<file path="src/rtl/maze_pkg.sv">
// Shared maze geometry, wall-vector widths and heading encoding for the
// solver and any maze generator built on the same grid.
package maze_pkg;
  localparam int unsigned COLS      = 15;
  localparam int unsigned ROWS      = 10;
  localparam int unsigned H_WALLS_W = (COLS + 1) * ROWS;
  localparam int unsigned V_WALLS_W = COLS * (ROWS + 1);
  localparam int unsigned COORD_W   = 4;
  localparam int unsigned STEPS_W   = 10;

  typedef enum logic [1:0] {
    DIR_N = 2'd0,
    DIR_E = 2'd1,
    DIR_S = 2'd2,
    DIR_W = 2'd3
  } dir_e;

  typedef enum logic [1:0] {
    ST_IDLE = 2'd0,
    ST_EMIT = 2'd1,
    ST_DONE = 2'd2
  } state_e;

  // Rotate a heading clockwise by rot quarter turns (3 = left, 1 = right).
  function automatic dir_e turn(dir_e d, logic [1:0] rot);
    logic [1:0] sum;
    sum = d + rot;
    return dir_e'(sum);
  endfunction
endpackage

</file>
<file path="src/rtl/maze_solver_if.sv">
// Position beat stream produced by the maze solver.
interface maze_solver_if;
  import maze_pkg::*;

  logic               out_valid;
  logic               out_ready;
  logic [COORD_W-1:0] out_x;
  logic [COORD_W-1:0] out_y;

  modport master (output out_valid, out_x, out_y, input out_ready);
  modport slave  (input out_valid, out_x, out_y, output out_ready);
endinterface

</file>
<file path="src/rtl/maze_wall_lookup.sv">
// Combinational open-side mask {W,S,E,N} of one cell from the wall snapshot.
// Coordinates outside the grid read as fully walled.
module maze_wall_lookup #(
  parameter int unsigned COLS = maze_pkg::COLS,
  parameter int unsigned ROWS = maze_pkg::ROWS
) (
  input  logic [(COLS+1)*ROWS-1:0]      h_walls,
  input  logic [COLS*(ROWS+1)-1:0]      v_walls,
  input  logic [maze_pkg::COORD_W-1:0]  x,
  input  logic [maze_pkg::COORD_W-1:0]  y,
  output logic [3:0]                    open_mask
);
  import maze_pkg::*;

  localparam int unsigned HW = (COLS + 1) * ROWS;
  localparam int unsigned VW = COLS * (ROWS + 1);

  int unsigned    xi;
  int unsigned    yi;
  logic [HW-1:0]  h_west;
  logic [HW-1:0]  h_east;
  logic [VW-1:0]  v_north;
  logic [VW-1:0]  v_south;

  // Shift-then-take-bit keeps the variable index width-agnostic.
  always_comb begin
    xi        = 32'(x);
    yi        = 32'(y);
    h_west    = h_walls >> (yi * (COLS + 1) + xi);
    h_east    = h_walls >> (yi * (COLS + 1) + xi + 1);
    v_north   = v_walls >> (yi * COLS + xi);
    v_south   = v_walls >> ((yi + 1) * COLS + xi);
    open_mask = '0;
    if (xi < COLS && yi < ROWS) begin
      open_mask[DIR_N] = ~v_north[0];
      open_mask[DIR_E] = ~h_east[0];
      open_mask[DIR_S] = ~v_south[0];
      open_mask[DIR_W] = ~h_west[0];
    end
  end
endmodule

</file>
<file path="src/rtl/maze_solver.sv">
// Left-hand wall follower: walks from (0,0) heading East toward the far
// corner, emitting one position beat per accepted handshake.
module maze_solver #(
  parameter int unsigned COLS      = maze_pkg::COLS,
  parameter int unsigned ROWS      = maze_pkg::ROWS,
  parameter int unsigned MAX_STEPS = 1023
) (
  input  logic                          clk,
  input  logic                          rst,
  input  logic                          start,
  input  logic [(COLS+1)*ROWS-1:0]      h_walls,
  input  logic [COLS*(ROWS+1)-1:0]      v_walls,
  output logic                          busy,
  output logic                          done,
  output logic                          found,
  output logic [maze_pkg::STEPS_W-1:0]  steps,
  maze_solver_if.master                 out
);
  import maze_pkg::*;

  localparam int unsigned HW = (COLS + 1) * ROWS;
  localparam int unsigned VW = COLS * (ROWS + 1);
  localparam logic [COORD_W-1:0] GOAL_X     = COORD_W'(COLS - 1);
  localparam logic [COORD_W-1:0] GOAL_Y     = COORD_W'(ROWS - 1);
  localparam logic [STEPS_W-1:0] STEP_LIMIT = STEPS_W'(MAX_STEPS);

  state_e             state_q, state_d;
  logic [HW-1:0]      h_q, h_d;
  logic [VW-1:0]      v_q, v_d;
  logic [COORD_W-1:0] x_q, x_d;
  logic [COORD_W-1:0] y_q, y_d;
  dir_e               dir_q, dir_d;
  logic [STEPS_W-1:0] steps_q, steps_d;
  logic               found_q, found_d;

  logic [3:0] open_mask;
  dir_e       move_dir;
  dir_e       cand;
  logic       can_move;

  maze_wall_lookup #(
    .COLS (COLS),
    .ROWS (ROWS)
  ) u_lookup (
    .h_walls   (h_q),
    .v_walls   (v_q),
    .x         (x_q),
    .y         (y_q),
    .open_mask (open_mask)
  );

  // Candidates in priority order left, straight, right, back: rot = 3,0,1,2.
  always_comb begin
    move_dir = dir_q;
    can_move = 1'b0;
    cand     = dir_q;
    for (int unsigned k = 0; k < 4; k++) begin
      cand = turn(dir_q, 2'(k + 3));
      if (!can_move && open_mask[cand]) begin
        move_dir = cand;
        can_move = 1'b1;
      end
    end
  end

  always_comb begin
    state_d = state_q;
    h_d     = h_q;
    v_d     = v_q;
    x_d     = x_q;
    y_d     = y_q;
    dir_d   = dir_q;
    steps_d = steps_q;
    found_d = found_q;
    unique case (state_q)
      ST_IDLE, ST_DONE: begin
        if (start) begin
          h_d     = h_walls;
          v_d     = v_walls;
          x_d     = '0;
          y_d     = '0;
          dir_d   = DIR_E;
          steps_d = '0;
          found_d = 1'b0;
          state_d = ST_EMIT;
        end
      end
      ST_EMIT: begin
        if (out.out_ready) begin
          if (x_q == GOAL_X && y_q == GOAL_Y) begin
            found_d = 1'b1;
            state_d = ST_DONE;
          end else if (steps_q == STEP_LIMIT || !can_move) begin
            state_d = ST_DONE;
          end else begin
            dir_d   = move_dir;
            steps_d = steps_q + 1'b1;
            unique case (move_dir)
              DIR_N:   y_d = y_q - 1'b1;
              DIR_E:   x_d = x_q + 1'b1;
              DIR_S:   y_d = y_q + 1'b1;
              default: x_d = x_q - 1'b1;
            endcase
          end
        end
      end
      default: state_d = ST_IDLE;
    endcase
  end

  always_ff @(posedge clk) begin
    if (!rst) begin
      state_q <= ST_IDLE;
      h_q     <= '1;
      v_q     <= '1;
      x_q     <= '0;
      y_q     <= '0;
      dir_q   <= DIR_E;
      steps_q <= '0;
      found_q <= 1'b0;
    end else begin
      state_q <= state_d;
      h_q     <= h_d;
      v_q     <= v_d;
      x_q     <= x_d;
      y_q     <= y_d;
      dir_q   <= dir_d;
      steps_q <= steps_d;
      found_q <= found_d;
    end
  end

  assign busy          = (state_q == ST_EMIT);
  assign done          = (state_q == ST_DONE);
  assign found         = found_q;
  assign steps         = steps_q;
  assign out.out_valid = (state_q == ST_EMIT);
  assign out.out_x     = x_q;
  assign out.out_y     = y_q;
endmodule

</file>
<file path="src/flat_wrapper.sv">
// flat-port wrapper written by rule: the top's interface ports become plain ports
module maze_solver_flat import maze_pkg::*;
#(
  parameter int unsigned COLS      = maze_pkg::COLS,
  parameter int unsigned ROWS      = maze_pkg::ROWS,
  parameter int unsigned MAX_STEPS = 1023
)
  (clk, rst, start, h_walls, v_walls, busy, done, found, steps, out_out_valid, out_out_x, out_out_y, out_out_ready);
  maze_solver_if out_i ();
  input  logic clk;
  input  logic rst;
  input  logic start;
  input  logic [(COLS+1)*ROWS-1:0] h_walls;
  input  logic [COLS*(ROWS+1)-1:0] v_walls;
  output logic busy;
  output logic done;
  output logic found;
  output logic [maze_pkg::STEPS_W-1:0] steps;
  output wire logic [$bits(out_i.out_valid)-1:0] out_out_valid;
  output wire logic [$bits(out_i.out_x)-1:0] out_out_x;
  output wire logic [$bits(out_i.out_y)-1:0] out_out_y;
  input wire logic [$bits(out_i.out_ready)-1:0] out_out_ready;
  assign out_out_valid = out_i.out_valid;
  assign out_out_x = out_i.out_x;
  assign out_out_y = out_i.out_y;
  assign out_i.out_ready = out_out_ready;
  maze_solver #(.COLS(COLS), .ROWS(ROWS), .MAX_STEPS(MAX_STEPS)) u_core (.clk(clk), .rst(rst), .start(start), .h_walls(h_walls), .v_walls(v_walls), .busy(busy), .done(done), .found(found), .steps(steps), .out(out_i));
endmodule
</file>
<file path="config.mk">
export PLATFORM = ihp-sg13g2
export DESIGN_NAME = maze_solver_flat
export DESIGN_NICKNAME = d
export VERILOG_FILES = /design/src/rtl/maze_pkg.sv /design/src/rtl/maze_solver_if.sv /design/src/rtl/maze_wall_lookup.sv /design/src/rtl/maze_solver.sv /design/src/flat_wrapper.sv
export SDC_FILE = /design/constraint.sdc
export NUM_CORES = 1
export LEC_CHECK = 0
export BUFFER_PORTS_ARGS = -buffer_cell sg13g2_buf_4
export CAP_MARGIN = 20
export CORE_ASPECT_RATIO = 0.9
export CORE_MARGIN = 20
export CORE_UTILIZATION = 45
export CTS_CLUSTER_DIAMETER = 80
export DETAILED_ROUTE_END_ITERATION = 12
export GPL_TIMING_DRIVEN = 0
export PLACE_DENSITY = 0.67
export RECOVER_POWER = 100
export SLEW_MARGIN = 0
export SYNTH_ARGS = -nofsm -noshare
export SYNTH_HDL_FRONTEND = slang
export SYNTH_SLANG_ARGS = --single-unit
</file>
<file path="constraint.sdc">
create_clock -name clk -period 3.5 [get_ports clk]
set_input_delay 0.7 -clock clk [delete_from_list [all_inputs] [get_ports clk]]
set_output_delay 0.7 -clock clk [all_outputs]
set_load 0.005 [all_outputs]
</file>
; Word-level counts from Yosys, hierarchy flattened
; Index checks and enable logic that the tools add are counted.
[word_totals]
register_bits = 348
latch_bits = 0
ram_bits = 0
romBits = 0
inputBits = 329
wordCells = 119
n_memories = 0
[classes]
n_addsub = 13
multipliers = 2
div_mod_pow = 0
order_cmp = 6
n_eq_ne = 15
shift = 4
mux = 46
bitwise = 4
n_reduce_logical = 21
[op_table]
columns = operator, n
row1 = >> shifter 165 x 10 -> 1 bit, 1
row2 = >> shifter 165 x 9 -> 1 bit, 1
row3 = >> shifter 160 x 10 -> 1 bit, 1
row4 = >> shifter 160 x 32 -> 1 bit, 1
row5 = two-way mux 10 bit, 4
row6 = two-way mux 4 bit, 8
row7 = one-hot mux 4 bit (2 select lines), 4
row8 = two-way mux 2 bit, 11
row9 = one-hot mux 10 bit (2 select lines), 1
row10 = adder 8 x 4 -> 9 bit, 2
row11 = < comparator 2 x 3 -> 1 bit (second input constant), 4
row12 = AND reduction 6 bit, 2
row13 = two-way mux 1 bit, 11
row14 = adder 10 x 1 -> 10 bit (second input constant), 1
row15 = adder 9 x 1 -> 10 bit (second input constant), 1
row16 = adder 9 x 4 -> 10 bit, 1
row17 = == test 10 bit (second input constant), 1
row18 = multiplier 5 x 4 -> 9 bit (second input constant), 1
row19 = adder 4 x 1 -> 4 bit (second input constant), 2
row20 = binary-select mux 1 bit (select 2 bit), 4
row21 = == test 4 bit (second input constant), 2
row22 = < comparator 4 bit (second input constant), 2
row23 = multiplier 4 x 4 -> 8 bit (second input constant), 1
row24 = inequality test 2 bit (second input constant), 4
row25 = 21 further kinds, 40

; Longest topological paths before layout
; Gate-level depths: netlist (run 1).
[depth]
depth_word = 25
mapped_depth = 23
mapped_depth_nobuf = 14

; Modules after synthesis
; From an unflattened synthesis (run 1), not the netlist that was laid out.
[unflattened]
cells_unflattened = 2313
hier_area_um2 = 38055.9
[by_module_without_submodules]
columns = module, instances, cells_each, area_per_inst_um2
row1 = maze_solver, 1, 1622, 27406.2
row2 = maze_wall_lookup, 1, 691, 10649.7

; Worst setup path before layout (run 1)
; OpenSTA, ideal clock, no wires.
[synth_timing]
kind = register -> register
startpoint = register u_core.y_q[0] (netlist: u_core.out.out_y[0])
endpoint = register u_core.y_q[3] (netlist: u_core.out.out_y[3])
setup_time_ns = 0.128
t_arrival_ns = 2.504
required_ns = 3.372
path_slack_ns = 0.868
path_stages_with_launch = 21
n_path_buf = 8
synth_period_minus_slack_ns = 2.632
path_cell_list = dfrbpq_1 > buf_16 > nor2b_1 > buf_4 > nor2_1 > buf_4 > buf_4 > buf_4 > mux4_1 > mux4_1 > a22oi_1 > and4_1 > buf_2 > a21oi_1 > o21ai_1 > and4_1 > buf_8 > buf_16 > nand3_1 > a21o_1 > a22oi_1
[synth_via]
elab_chain_len = 24
elab_cells_between_ends = 57
classes_between = add/sub (7) / mul (2) / order compare (1) / eq/ne (5) / shift (4) / mux (22) / bitwise (4) / reduce/logical (12)
[synth_rtl]
columns = item, line_no
row1 = from (decl), maze_solver.sv:31  ; logic [COORD_W-1:0] y_q, y_d;
row2 = from (signal assigned), maze_solver.sv:126  ; y_q <= y_d;
row3 = adder 4 x 1 -> 5 bit, maze_wall_lookup.sv:32  ; v_south = v_walls >> ((yi + 1) * COLS + xi);
row4 = multiplier 5 x 4 -> 9 bit, maze_wall_lookup.sv:32
row5 = adder 9 x 4 -> 10 bit, maze_wall_lookup.sv:32
row6 = >> shifter 165 x 10 -> 1 bit, maze_wall_lookup.sv:32
row7 = inverter 1 bit, maze_wall_lookup.sv:37  ; open_mask[DIR_S] = ~v_south[0];
row8 = two-way mux 4 bit, maze_wall_lookup.sv:34  ; if (xi < COLS && yi < ROWS) begin
row9 = binary-select mux 1 bit (select 2 bit), maze_solver.sv:59  ; if (!can_move && open_mask[cand]) begin
row10 = two-way mux 1 bit (not written as such), maze_solver.sv:59
row11 = [... 8 more ...], n/a
row12 = logical AND 1 bit, maze_solver.sv:59
row13 = two-way mux 2 bit, maze_solver.sv:59
row14 = == test 2 bit or zero test 2 bit (tied branches), maze_solver.sv:98  ; unique case (move_dir)
row15 = one-hot mux 4 bit (2 select lines), maze_solver.sv:98
row16 = two-way mux 4 bit, maze_solver.sv:93  ; end else if (steps_q == STEP_LIMIT || !can_move) begin
row17 = two-way mux 4 bit, maze_solver.sv:90  ; if (x_q == GOAL_X && y_q == GOAL_Y) begin
row18 = two-way mux 4 bit, maze_solver.sv:89  ; if (out.out_ready) begin
row19 = one-hot mux 4 bit (2 select lines), maze_solver.sv:75  ; unique case (state_q)
; Several ways; a longest one is shown, not always the timed one. The select of a mux whose other input is x is not followed.
; A chain may end at the register's enable or synchronous reset.

; Worst setup path after layout (run 1)
[layout_timing]
startpoint = register u_core.x_q[1] (netlist: u_core.out.out_x[1])
endpoint = register u_core.y_q[3] (netlist: u_core.out.out_y[3])
[layout_via]
elab_chain_len = 23
elab_cells_between_ends = 52
classes_between = add/sub (4) / order compare (1) / eq/ne (5) / shift (4) / mux (22) / bitwise (4) / reduce/logical (12)
[layout_rtl]
columns = item, line_no
row1 = from (decl), maze_solver.sv:30  ; logic [COORD_W-1:0] x_q, x_d;
row2 = from (signal assigned), maze_solver.sv:116  ; x_q <= '0;
row3 = from (signal assigned), maze_solver.sv:125  ; x_q <= x_d;
row4 = adder 8 x 4 -> 9 bit, "maze_wall_lookup.sv:29, maze_wall_lookup.sv:30"
row5 = adder 9 x 1 -> 10 bit, maze_wall_lookup.sv:30  ; h_east = h_walls >> (yi * (COLS + 1) + xi + 1);
row6 = >> shifter 160 x 10 -> 1 bit, maze_wall_lookup.sv:30
row7 = inverter 1 bit, maze_wall_lookup.sv:36  ; open_mask[DIR_E] = ~h_east[0];
row8 = two-way mux 4 bit, maze_wall_lookup.sv:34
row9 = binary-select mux 1 bit (select 2 bit), maze_solver.sv:59
row10 = two-way mux 1 bit (not written as such), maze_solver.sv:59
row11 = two-way mux 1 bit, maze_solver.sv:59
row12 = [... 7 more ...], n/a
row13 = logical AND 1 bit, maze_solver.sv:59
row14 = two-way mux 2 bit, maze_solver.sv:59
row15 = == test 2 bit or zero test 2 bit (tied branches), maze_solver.sv:98
row16 = one-hot mux 4 bit (2 select lines), maze_solver.sv:98
row17 = two-way mux 4 bit, maze_solver.sv:93
row18 = two-way mux 4 bit, maze_solver.sv:90
row19 = two-way mux 4 bit, maze_solver.sv:89
row20 = one-hot mux 4 bit (2 select lines), maze_solver.sv:75
; Several ways; a longest one is shown, not always the timed one. The select of a mux whose other input is x is not followed.

==> reports/metrics.yaml, run 1 <==
setup_path:
  r2r-end: "u_core.out.out_y[3]$_SDFFE_PN0P_"
  cp_data_required_time_ps: 3660
  cp-end-kind: "flop"
  rrSetupSlack_ps: 130
  worst_setup_path_start_kind: "flop"
  rr_startpoint: "u_core.out.out_x[1]$_SDFFE_PN0P_"
  crit_start: "u_core.out.out_x[1]$_SDFFE_PN0P_"
  cp.arrival_ps: 3530
  rr_worst_depth: 24
  cp_max_fo: 8
  critPathKind: "reg2reg"
drt:
  first_pass_iters: 4
  metal4WireLength_um: 6645
  vias: 20720
  vias_per_cell: 6.234
  drcViolationCount: 0
  wl_per_cell_um: 34.99
  wl_metal3_um: 54670
  drtAntennaViolNets: 0
  first_iter_violations: 1586
  routed_wl_um: 116300
  metal2_length_um: 54690
placement:
  numPortBuffers: 349
  gp_congestion: 0.5449
  post-place-ws_ps: -783.2
  dpl_cell_area_um2: 48330
  hpwl_um: 95330
clocking:
  clk_path_buf_depth: 3
  cts_tree: "done"
  cts-root-buf: "buf_16"
  cts_hold_buf: 0
  insertion_delay_ps: 290
  cts_sinks: 348
  ctsHtreeMaxLevel: 3
  path_clk_slew_ps: 30
  cts_made_buffers: 54
final_layout:
  final_nets: 3647
  final_common_cell: "nand2_1"
  syn_to_final_growth_pct: 31.18
  final_area_um2: 51670
  drive_gt1_share_pct: 17.12
  diodes: 0
  fillers: 4497
  final_cell_mix: "nand2_1, buf_4, nand3_1"
timing:
  worst_pin_slew_ps: 470.0
  drv_fanout: 0
  worst_slack_ps: 128.4
  finalHoldViolCount: 0
  finalSetupViolations: 0
  maxSlewViolCount: 0
  fmax_mhz: 296.6
  period_minus_slack_ps: 3372
  fin_skew_ps: 10.12
  slew_headroom_pct: 81.26
  period_share_pct: 96.33
worst_hold_path:
  whs_path_depth: 2
  min_to: "u_core.steps[9]$_SDFFE_PN0P_"
  worst_hold_startpoint: "u_core.steps[9]$_SDFFE_PN0P_"
  min_path_type: "reg2reg"
synth:
  syn_inst: 2359
  synth.avg_cell_area_um2: 16.70
  yosys_warnings: 1
  ys_seq_elements: 348
  synth_cell_types: 37
  netlist_area_um2: 39390
  seq_area_frac_synth_pct: 43.28
floorplanning:
  dieArea_um2: 112800
  io_pins: 351
  row_count: 73
  start_util_pct: 45.83
  core-area_um2: 85960
  die_y_um: 320.7
  n_tap_cell: 0
  die_x_um: 351.9
pwr:
  power_density_nw_per_um2: 362.0
  peakVddDrop_mv: 8.759
  p_leak_uw: 2.515
run_status:
  status: "completed"
grt:
  grt-ovfl-total: 0
  grt_max_degree: 11
  grt_pass1_vias: 21040
  grt_first_pass_wirelength_um: 167900
  track_usage_pct: 13.14
  antenna_found_initial: 0
run:
  cap_violations: 0
## cell type report
cell class                 count  area [um2]  share of cell area (%)
timing repair buffer         556        6956                   13.46
sequential                   348       17060                   33.01
tie                          348        2526                   4.888
clock buffer                  60        2678                   5.183
inverter                      41       223.2                  0.4319
multi-input combinational   1727       19680                   38.08
clock inverter                 1       5.443                 0.01053
buffer                       242        2555                   4.944
## stage by stage
step	hold slack, ps	util [%]	instances	TNS [ps]	total power (uW)
3_5_place_dp	294.1	56.22	3241	-11910	14330
4_1_cts	302.4	59.64	3306	-9.546	18220
6_report	298.4	60.11	3323	0	18710
3_3_place_gp	295.2	54.65	3055	0	13800
5_1_grt	316.9	60.11	3323	-9.166	19330
2_1_floorplan	281.1	-	2706	0	11870
## layer usage
layer,vias up,share of wire [%],track usage [%]
Metal5,-,0.24,0.04860
Metal4,36,5.7,0.7944
Metal3,875,47,22.69
Metal2,9563,47,29.68
Metal1,10240,-,-
## synth_stat cells
cell / number / area [um2]
nor2b_1: 13 / 117.9
a21o_1: 14 / 177.8
nor3_2: 3 / 48.99
and4_1: 6 / 87.09
a22oi_1: 38 / 412.2
a21oi_1: 66 / 598.8
nor2_2: 1 / 10.89
nand2b_1: 24 / 217.7
nand3_1: 363 / 3293
buf_8: 17 / 401.0
nand2_1: 705 / 5117
xnor2_1: 12 / 174.2
buf_2: 46 / 417.3
nor2_1: 60 / 435.5
a21oi_2: 4 / 58.06
nor4_1: 15 / 163.3
nor4_2: 1 / 21.77
and2_1: 23 / 208.7
or2_1: 6 / 54.43
inv_1: 41 / 223.2
and3_1: 5 / 63.50
o21ai_1: 63 / 571.5
buf_4: 30 / 435.5
nor3_1: 24 / 217.7
mux4_1: 140 / 5334
xor2_1: 3 / 43.55
or3_1: 4 / 50.80
buf_16: 4 / 181.4
nand2_2: 1 / 10.89
a221oi_1: 18 / 261.3
or4_1: 5 / 72.58
buf_1: 145 / 1052
nand4_1: 20 / 217.7
nand3b_1: 9 / 114.3
dfrbpq_1: 348 / 17050
tiehi: 1 / 7.258
mux2_1: 81 / 1470
## worst max-delay path, stage by stage, from the launching register on
cell and delay (ps):
dfrbpq_2 220, buf_8 90, buf_4 120, xnor2_1 100, buf_4 140, xnor2_1 100
buf_4 120, buf_4 160, buf_8 120, buf_8 100, mux4_1 240, mux2_1 130
mux2_1 180, a22oi_1 100, and4_1 190, buf_2 100, a21oi_1 70, o21ai_1 130
and4_1 210, buf_8 90, buf_16 70, buf_4 100, nand3_1 120, a21o_1 150
a22oi_1 90
## where the power goes
part	switching [uW]	internal, uW
combinational	4330	4620
sequential	288	5730
clock	1280	2450
total	5900	12800
## sequential cells by signal, indices dropped and copies added (netlist names)
register          flops
u_core.dir_q          2
u_core.out.out_x      4
u_core.out.out_y      4
u_core.v_q          165
u_core.state_q        2
u_core.steps         10
u_core.h_q          160
u_core.found          1
## timing repair
action                                  4_1_cts  5_1_grt
gates resized for setup                      66       60
endpoints found under the setup margin       22       17
setup buffers                                 4       12
pin swaps                                     5       26
## kinds of logic after synthesis
kind of cell	Yosys count	share of synthesized area, %
other	1	0.01842
DFF	348	43.28
xor gates and xnor gates	15	0.5527
muxes	221	17.27
AOI/OAI and AO/OA	203	5.280
and+or+nand+nor	1288	26.72
buffers and inverters	283	6.882
## worst max-delay path by stage
stage                                       end  cells after the start  slack, ps
5_1_grt        u_core.out.out_x[3]$_SDFFE_PN0P_                     23         -7
4_1_cts        u_core.out.out_y[3]$_SDFFE_PN0P_                     26        -10
3_5_place_dp   u_core.out.out_y[3]$_SDFFE_PN0P_                     26       -780
6_report       u_core.out.out_y[3]$_SDFFE_PN0P_                     24        130
3_3_place_gp   u_core.out.out_y[3]$_SDFFE_PN0P_                     23        310
2_1_floorplan  u_core.out.out_y[3]$_SDFFE_PN0P_                     20        870
Note: power is estimated with default switching activity, not from simulation.
==> run 2: changes to the inputs <==
--- a/config.mk
+++ b/config.mk
@@ -11,5 +11,5 @@
 export CORE_MARGIN = 20
 export CORE_UTILIZATION = 45
-export CTS_CLUSTER_DIAMETER = 80
+export CTS_CLUSTER_DIAMETER = 30
 export DETAILED_ROUTE_END_ITERATION = 12
 export GPL_TIMING_DRIVEN = 0
==> constraint.sdc (replaced) <==
create_clock -name clk -period 3.5 [get_ports clk]
set_input_delay 0.175 -clock clk [delete_from_list [all_inputs] [get_ports clk]]
set_output_delay 0.175 -clock clk [all_outputs]
set_load 0.005 [all_outputs]
==> run 2 against run 1 <==
Compared with the run above: the flow now finishes with violations (fanout limit); cell area up 13%; wire length up 5.5%; fmax down 0.16%; register-to-register slack is essentially flat; sequential power barely moved; largest cell class unchanged; highest routed layer unchanged.
==> reports/metrics.yaml, run 2 (synthesized netlist as in run 1, its figures left out) <==
floorplanning:
  die_y_um: 320.7  # unchanged
  n_tap_cell: 0  # unchanged
  core-area_um2: 85960  # unchanged
  die_x_um: 351.9  # unchanged
  row_count: 73  # unchanged
  dieArea_um2: 112800  # unchanged
  start_util_pct: 45.83  # unchanged
  io_pins: 351  # unchanged
setup_path:
  rr_worst_depth: 25  # +4.2%
  cp.arrival_ps: 3580  # +50 ps
  crit_path_max_incr_delay_ps: 200  # -40 ps
  crit_slowest_cell: "dfrbpq_1"
  worst_setup_path_start_kind: "flop"
  rr_startpoint: "u_core.out.out_x[3]$_SDFFE_PN0P_"
  cp_data_required_time_ps: 3700  # +40 ps
  cp-end-kind: "flop"
  critPathKind: "reg2reg"
  rrSetupSlack_ps: 120  # about the same
  r2r-end: "u_core.out.out_y[3]$_SDFFE_PN0P_"
  cp_max_fo: 8  # unchanged
timing:
  slew_headroom_pct: 81.59  # +0.33 points
  finalHoldViolCount: 0  # unchanged
  period_minus_slack_ps: 3377  # +5.541 ps
  drv_fanout: 1  # +1
  fmax_mhz: 296.1  # -0.16%
  finalSetupViolations: 0  # unchanged
  tns_ps: 0  # unchanged
  worst_pin_slew_ps: 461.7  # -8.299 ps
  maxSlewViolCount: 0  # unchanged
  fin_skew_ps: 11.26  # +1.140 ps
  period_share_pct: 96.49  # +0.16 points
grt:
  track_usage_pct: 13.82  # +0.69 points
  grt_pass1_vias: 22100  # +5.0%
  grt_first_pass_wirelength_um: 176300  # +5.0%
  grt-ovfl-total: 0  # unchanged
  antenna_found_initial: 0  # unchanged
  grt_max_degree: 17  # +6
clocking:
  clk_path_buf_depth: 3  # unchanged
  cts-root-buf: "buf_16"
  cts_tree: "done"
  cts_made_buffers: 122  # +130%
  insertion_delay_ps: 340  # +50 ps
  cts_sinks: 348  # unchanged
  ctsHtreeMaxLevel: 4  # +1
  path_clk_slew_ps: 20  # about the same
final_layout:
  diodes: 0  # unchanged
  final_nets: 3858  # +5.8%
  largest_reg_flops: 165  # unchanged
  final_area_um2: 58250  # +13%
  largest-register: "u_core.v_q"
  final_common_cell: "nand2_1"
  fillers: 3972  # -12%
  syn_to_final_growth_pct: 47.86
  drive_gt1_share_pct: 19.28  # +2.2 points
  final_cell_mix: "nand2_1, buf_4, nand3_1"
drt:
  vias: 21920  # +5.8%
  wl_per_cell_um: 33.93  # -3.0%
  drcViolationCount: 0  # unchanged
  metal2_length_um: 59120  # +8.1%
  drtAntennaViolNets: 0  # unchanged
  metal4WireLength_um: 7697  # +16%
  routed_wl_um: 122700  # +5.5%
  first_iter_violations: 1522  # -4.0%
  wl_metal3_um: 55390  # +1.3%
  first_pass_iters: 5  # +1
  vias_per_cell: 6.061  # -2.8%
pwr:
  power_density_nw_per_um2: 397.7  # +9.8%
  p_leak_uw: 2.284  # -9.2%
  peakVddDrop_mv: 11.47  # +31%
run_status:
  status: "finished with violations"
  violations: "fanout limit"
worst_hold_path:
  min_to: "u_core.h_q[17]$_SDFFE_PN1P_"
  whs_path_depth: 3  # +1
  worst_hold_startpoint: "h_walls[17]"
  min_path_type: "in2reg"
placement:
  numPortBuffers: 349  # unchanged
  gp_congestion: 0.5449  # unchanged
  dpl_cell_area_um2: 48330  # unchanged
  hpwl_um: 95330  # unchanged
run:
  cap_violations: 0  # unchanged
[run 2: cell count changes in the layout (fill, tap and decap cells not counted), sizes merged]
cell,before,now
buf,843,939
inv,42,95
dlygate4sd3,0,145
dlygate4sd2,15,14
[run 2: worst max-delay path by stage]
stage | from | to | slack (ps) | depth (start not counted)
2_1_floorplan | u_core.out.out_y[0]$_SDFFE_PN0P_ | u_core.out.out_y[3]$_SDFFE_PN0P_ | 870 | 20
3_3_place_gp | u_core.out.out_y[0]$_SDFFE_PN0P_ | u_core.out.out_y[3]$_SDFFE_PN0P_ | 310 | 23
3_5_place_dp | u_core.out.out_y[0]$_SDFFE_PN0P_ | u_core.out.out_y[3]$_SDFFE_PN0P_ | -780 | 26
4_1_cts | u_core.out.out_x[1]$_SDFFE_PN0P_ | u_core.out.out_y[3]$_SDFFE_PN0P_ | -0.9 | 25
5_1_grt | u_core.out.out_y[0]$_SDFFE_PN0P_ | u_core.out.out_y[2]$_SDFFE_PN0P_ | -20 | 26
6_report | u_core.out.out_x[3]$_SDFFE_PN0P_ | u_core.out.out_y[3]$_SDFFE_PN0P_ | 120 | 25
[run 2: per-layer routing]
metal   GRT usage, %  vias to the layer above  part of all wire [%]
Metal1             -                    10770                     -
Metal2         31.93                    10110                    48
Metal3         23.07                      993                    45
Metal4         1.123                       40                   6.3
Metal5       0.06075                        -                  0.41
[run 2: layout make-up]
class                      instances  area, um2  share of cell area [%]
tie                              348       2526                   4.336
sequential                       348      17050                   29.28
timing repair buffer             699       9259                   15.90
clock buffer                     157       6621                   11.37
multi-input combinational       1727      19680                   33.79
clock inverter                    54      359.3                  0.6168
inverter                          41      223.2                  0.3832
buffer                           242       2526                   4.336
[run 2: through the flow]
step | hold slack (ps) | std cells | utilization (%) | setup WS (ps) | total power, uW
after CTS | 0.06017 | 3547 | 66.35 | -0.9286 | 22690
after global routing | 1.311 | 3616 | 67.76 | -16.95 | 23860
after global placement | 295.2 | 3055 | 54.65 | 314.5 | 13800
final | 35.86 | 3616 | 67.76 | 122.9 | 23160
after detailed placement | 294.1 | 3241 | 56.22 | -783.2 | 14330
after floorplan | 281.1 | 2706 | - | 868.2 | 11870
[run 2: report_power, final]
part | total (uW) | switching, uW | internal, uW
registers | 6030 | 297 | 5740
clock network | 8130 | 2060 | 6070
logic | 9000 | 4350 | 4650
[run 2: timing repair]
item / in CTS / in global routing
setup buffers: 3 / 11
hold endpoints to repair: 92 / 53
setup endpoints to repair: 22 / 17
pin swaps: 3 / 20
hold buffers: 92 / 53
resized for setup: 62 / 52
[run 2: worst max-delay path: cells and delay by family, from the launching register on]
family          cells  cell delay, ps
mux                 1             130
compound gates      6             850
flops               1             200
buf+inv            12            1410
xor+xnor            1             160
simple gates        5             490
==> run 3: changes to the inputs <==
- ABC_AREA: unset -> 1
- clock period: 3.5 -> 4.05 ns (I/O delays scaled with it)
==> run 3 against run 2 <==
Compared with the run above: the run still ends with fanout limit unresolved; worst setup slack improved by 27 ps; sequential share of layout area grew 0.63 points; die area down 0.17%; non-clock buffer count shrank 13; register-to-register slack improved by 30 ps; via count up 19%; critical path depth grew 7; flip-flop and latch count unchanged; synthesized area is 0.19% lower; clock skew increased by 7.6 ps; clock power is 18% lower; power decreased by 4.9%; largest power group unchanged.
==> reports/metrics.yaml, run 3 <==
run_status:
  status: "finished with violations"
  violations: "fanout limit"
clocking:
  path_clk_slew_ps: 20  # about the same
  insertion_delay_ps: 350  # about the same
  cts_made_buffers: 124  # +1.6%
  cts_tree: "done"
  cts_sinks: 348  # unchanged
  cts-root-buf: "buf_16"
  clk_path_buf_depth: 3  # unchanged
  ctsHtreeMaxLevel: 4  # unchanged
drt:
  routed_wl_um: 138300  # +13%
  vias: 26150  # +19%
  wl_per_cell_um: 32.70  # -3.6%
  first_iter_violations: 2219  # +46%
  first_pass_iters: 5  # unchanged
  drtAntennaViolNets: 0  # unchanged
  drcViolationCount: 0  # unchanged
  vias_per_cell: 6.183  # +2.0%
timing:
  worst_pin_slew_ps: 427.9  # -33.80 ps
  period_minus_slack_ps: 3900  # +522.6 ps
  whs_ps: 47.94  # +12.08 ps
  finalSetupViolations: 0  # unchanged
  drv_fanout: 1  # unchanged
  fin_skew_ps: 18.85  # +7.598 ps
  period_share_pct: 96.29  # -0.20 points
  fmax_mhz: 256.4  # -13%
  slew_headroom_pct: 82.94  # +1.3 points
  finalHoldViolCount: 0  # unchanged
  maxSlewViolCount: 0  # unchanged
final_layout:
  diodes: 0  # unchanged
  largest_reg_flops: 165  # unchanged
  final_common_cell: "o21ai_1"
  final_nets: 4475  # +16%
  final_cell_mix: "o21ai_1, a21oi_1, inv_1"
  largest-register: "u_core.v_q"
  drive_gt1_share_pct: 16.62  # -2.7 points
  syn_to_final_growth_pct: 45.02
grt:
  grt_max_degree: 17  # unchanged
  grt_first_pass_wirelength_um: 197300  # +12%
  grt-ovfl-total: 0  # unchanged
  antenna_found_initial: 0  # unchanged
  gr-usage-metal3_pct: 26.22  # +3.1 points
  track_usage_pct: 15.58  # +1.8 points
  use_metal2_pct: 34.91  # +3.0 points
  grt.busiest_layer: "Metal2"
  grt_pass1_vias: 25240  # +14%
  metal4_usage_pct: 1.796  # +0.67 points
synth:
  netlist_area_um2: 39320  # -0.19%
  synth_cell_types: 32  # -14%
  yosys.cell_count.top_type: "o21ai_1"
  synth.avg_cell_area_um2: 13.11  # -21%
  seq_area_frac_synth_pct: 43.36  # +0.082 points
  syn_inst: 2998  # +27%
  yosys_warnings: 1  # unchanged
  ys_seq_elements: 348  # unchanged
  synth_top_cells_by_area: "dfrbpq_1, o21ai_1, a21oi_1"
  synth_flop_cell: "dfrbpq_1"
  synth_top_area_cell: "dfrbpq_1"
  synth_top_cell_area_share_pct: 43.36  # +0.082 points
  synthTopCellsByCount: "o21ai_1, a21oi_1, nand2_1, inv_1, dfrbpq_1"
setup_path:
  worst_setup_path_start_kind: "flop"
  cp_max_fo: 8  # unchanged
  rrSetupSlack_ps: 150  # +30 ps
  cp-end-kind: "flop"
  critPathKind: "reg2reg"
  rr_startpoint: "u_core.out.out_y[1]$_SDFFE_PN0P_"
  cp.arrival_ps: 4110  # +530 ps
  r2r-end: "u_core.out.out_y[0]$_SDFFE_PN0P_"
  crit_path_max_incr_delay_ps: 340  # +140 ps
  crit_slowest_cell: "buf_1"
  rr_worst_depth: 32  # +28%
  cp_data_required_time_ps: 4260  # +560 ps
floorplanning:
  n_tap_cell: 0  # unchanged
  die_y_um: 320.4  # about the same
  io_pins: 351  # unchanged
  die_x_um: 351.6  # about the same
  start_util_pct: 45.81  # about the same
  row_count: 73  # unchanged
  core-area_um2: 85830  # -0.15%
  dieArea_um2: 112700  # -0.17%
pwr:
  power_density_nw_per_um2: 386.4  # -2.8%
  power.switching_uw: 8578  # +28%
  p_seq_share_pct: 22.7  # -3.4 points
  power.internal_uw: 13450  # -18%
  power_frac_comb_pct: 47.1  # +8.3 points
  swShare_pct: 38.94  # +10 points
  finalPower_uw: 22030  # -4.9%
  p_leak_uw: 2.287  # +0.12%
  pwr-share-clk_pct: 30.2  # -4.9 points
  peakVddDrop_mv: 50.91  # +340%
worst_hold_path:
  min_path_type: "in2reg"
  min_to: "u_core.steps[9]$_SDFFE_PN0P_"
  worst_hold_startpoint: "start"
  whs_path_depth: 2  # -1
placement:
  gp_congestion: 0.5949  # +9.2%
  numPortBuffers: 349  # unchanged
  hpwl_um: 111000  # +16%
run:
  cap_violations: 0  # unchanged
[run 3: worst max-delay path by stage]
| stage | startpoint | to | depth (start not counted) |
|---|---|---|---|
| after CTS | u_core.out.out_y[2]$_SDFFE_PN0P_ | u_core.out.out_y[2]$_SDFFE_PN0P_ | 35 |
| after global routing | u_core.out.out_y[1]$_SDFFE_PN0P_ | u_core.out.out_x[2]$_SDFFE_PN0P_ | 36 |
| after global placement | u_core.out.out_x[0]$_SDFFE_PN0P_ | u_core.out.out_y[1]$_SDFFE_PN0P_ | 30 |
| after floorplan | u_core.out.out_y[1]$_SDFFE_PN0P_ | u_core.out.out_x[3]$_SDFFE_PN0P_ | 29 |
| after detailed placement | u_core.out.out_y[0]$_SDFFE_PN0P_ | u_core.out.out_y[2]$_SDFFE_PN0P_ | 38 |
| final | u_core.out.out_y[1]$_SDFFE_PN0P_ | u_core.out.out_y[0]$_SDFFE_PN0P_ | 32 |
[run 3: cell families after synthesis]
group | share of synthesized area (%)
compound gates | 29.28
xor+xnor | 1.071
other cells | 0.01846
buf+inv | 11.37
simple gates | 14.91
flops | 43.36
[run 3: layout make-up]
cell class                 count  area, um2
inverter                     389       2163
timing repair buffer         676       8413
clock inverter                68      453.6
multi-input combinational   2007      17860
clock buffer                 141       6178
tie                          348       2526
sequential                   348      17050
buffer                       252       2368
fill                        4246      28810
[run 3: what timing repair did]
action	in CTS	in global routing
hold endpoints to repair	69	3
pin swaps	7	21
setup endpoints to repair	22	20
resized for setup	57	70
setup buffers	9	13
hold buffers	69	3
[run 3: metrics by stage]
step / worst slack [ps] / cell area [um2] / setup TNS, ps / cells / utilization, %
4_1_cts: 8.788 / 56590 / 0 / 4210 / 65.93
5_1_grt: -67.80 / 57020 / -347.3 / 4229 / 66.43
2_1_floorplan: 1168 / 41840 / 0 / 3345 / -
3_3_place_gp: 252.7 / 46900 / 0 / 3694 / 54.65
3_5_place_dp: -1406 / 48560 / -27180 / 3923 / 56.58
6_report: 150.3 / 57020 / 0 / 4229 / 66.43
[run 3: worst max-delay path: cells and delay by family (launching register included)]
kind	cells	cell delay (ps)
xor+xnor	2	280
compound gates	3	320
flops	1	210
simple gates	14	1160
buf+inv	13	1800
[run 3: metal layers]
metal / vias up / wire length [um]
Metal3: 1713 / 63270
Metal2: 11850 / 59230
Metal1: 12420 / -
Metal5: - / 1749
Metal4: 171 / 14040
[run 3: power by group through the flow]
stage | Combinational [uW] | Clock (uW) | Sequential (uW)
after global placement | 8500 | 0 | 5010
after detailed placement | 9240 | 0 | 5020
after floorplan | 5810 | 0 | 4950
after global routing | 11000 | 6810 | 5030
after CTS | 9620 | 6640 | 5000
final | 10400 | 6650 | 5010
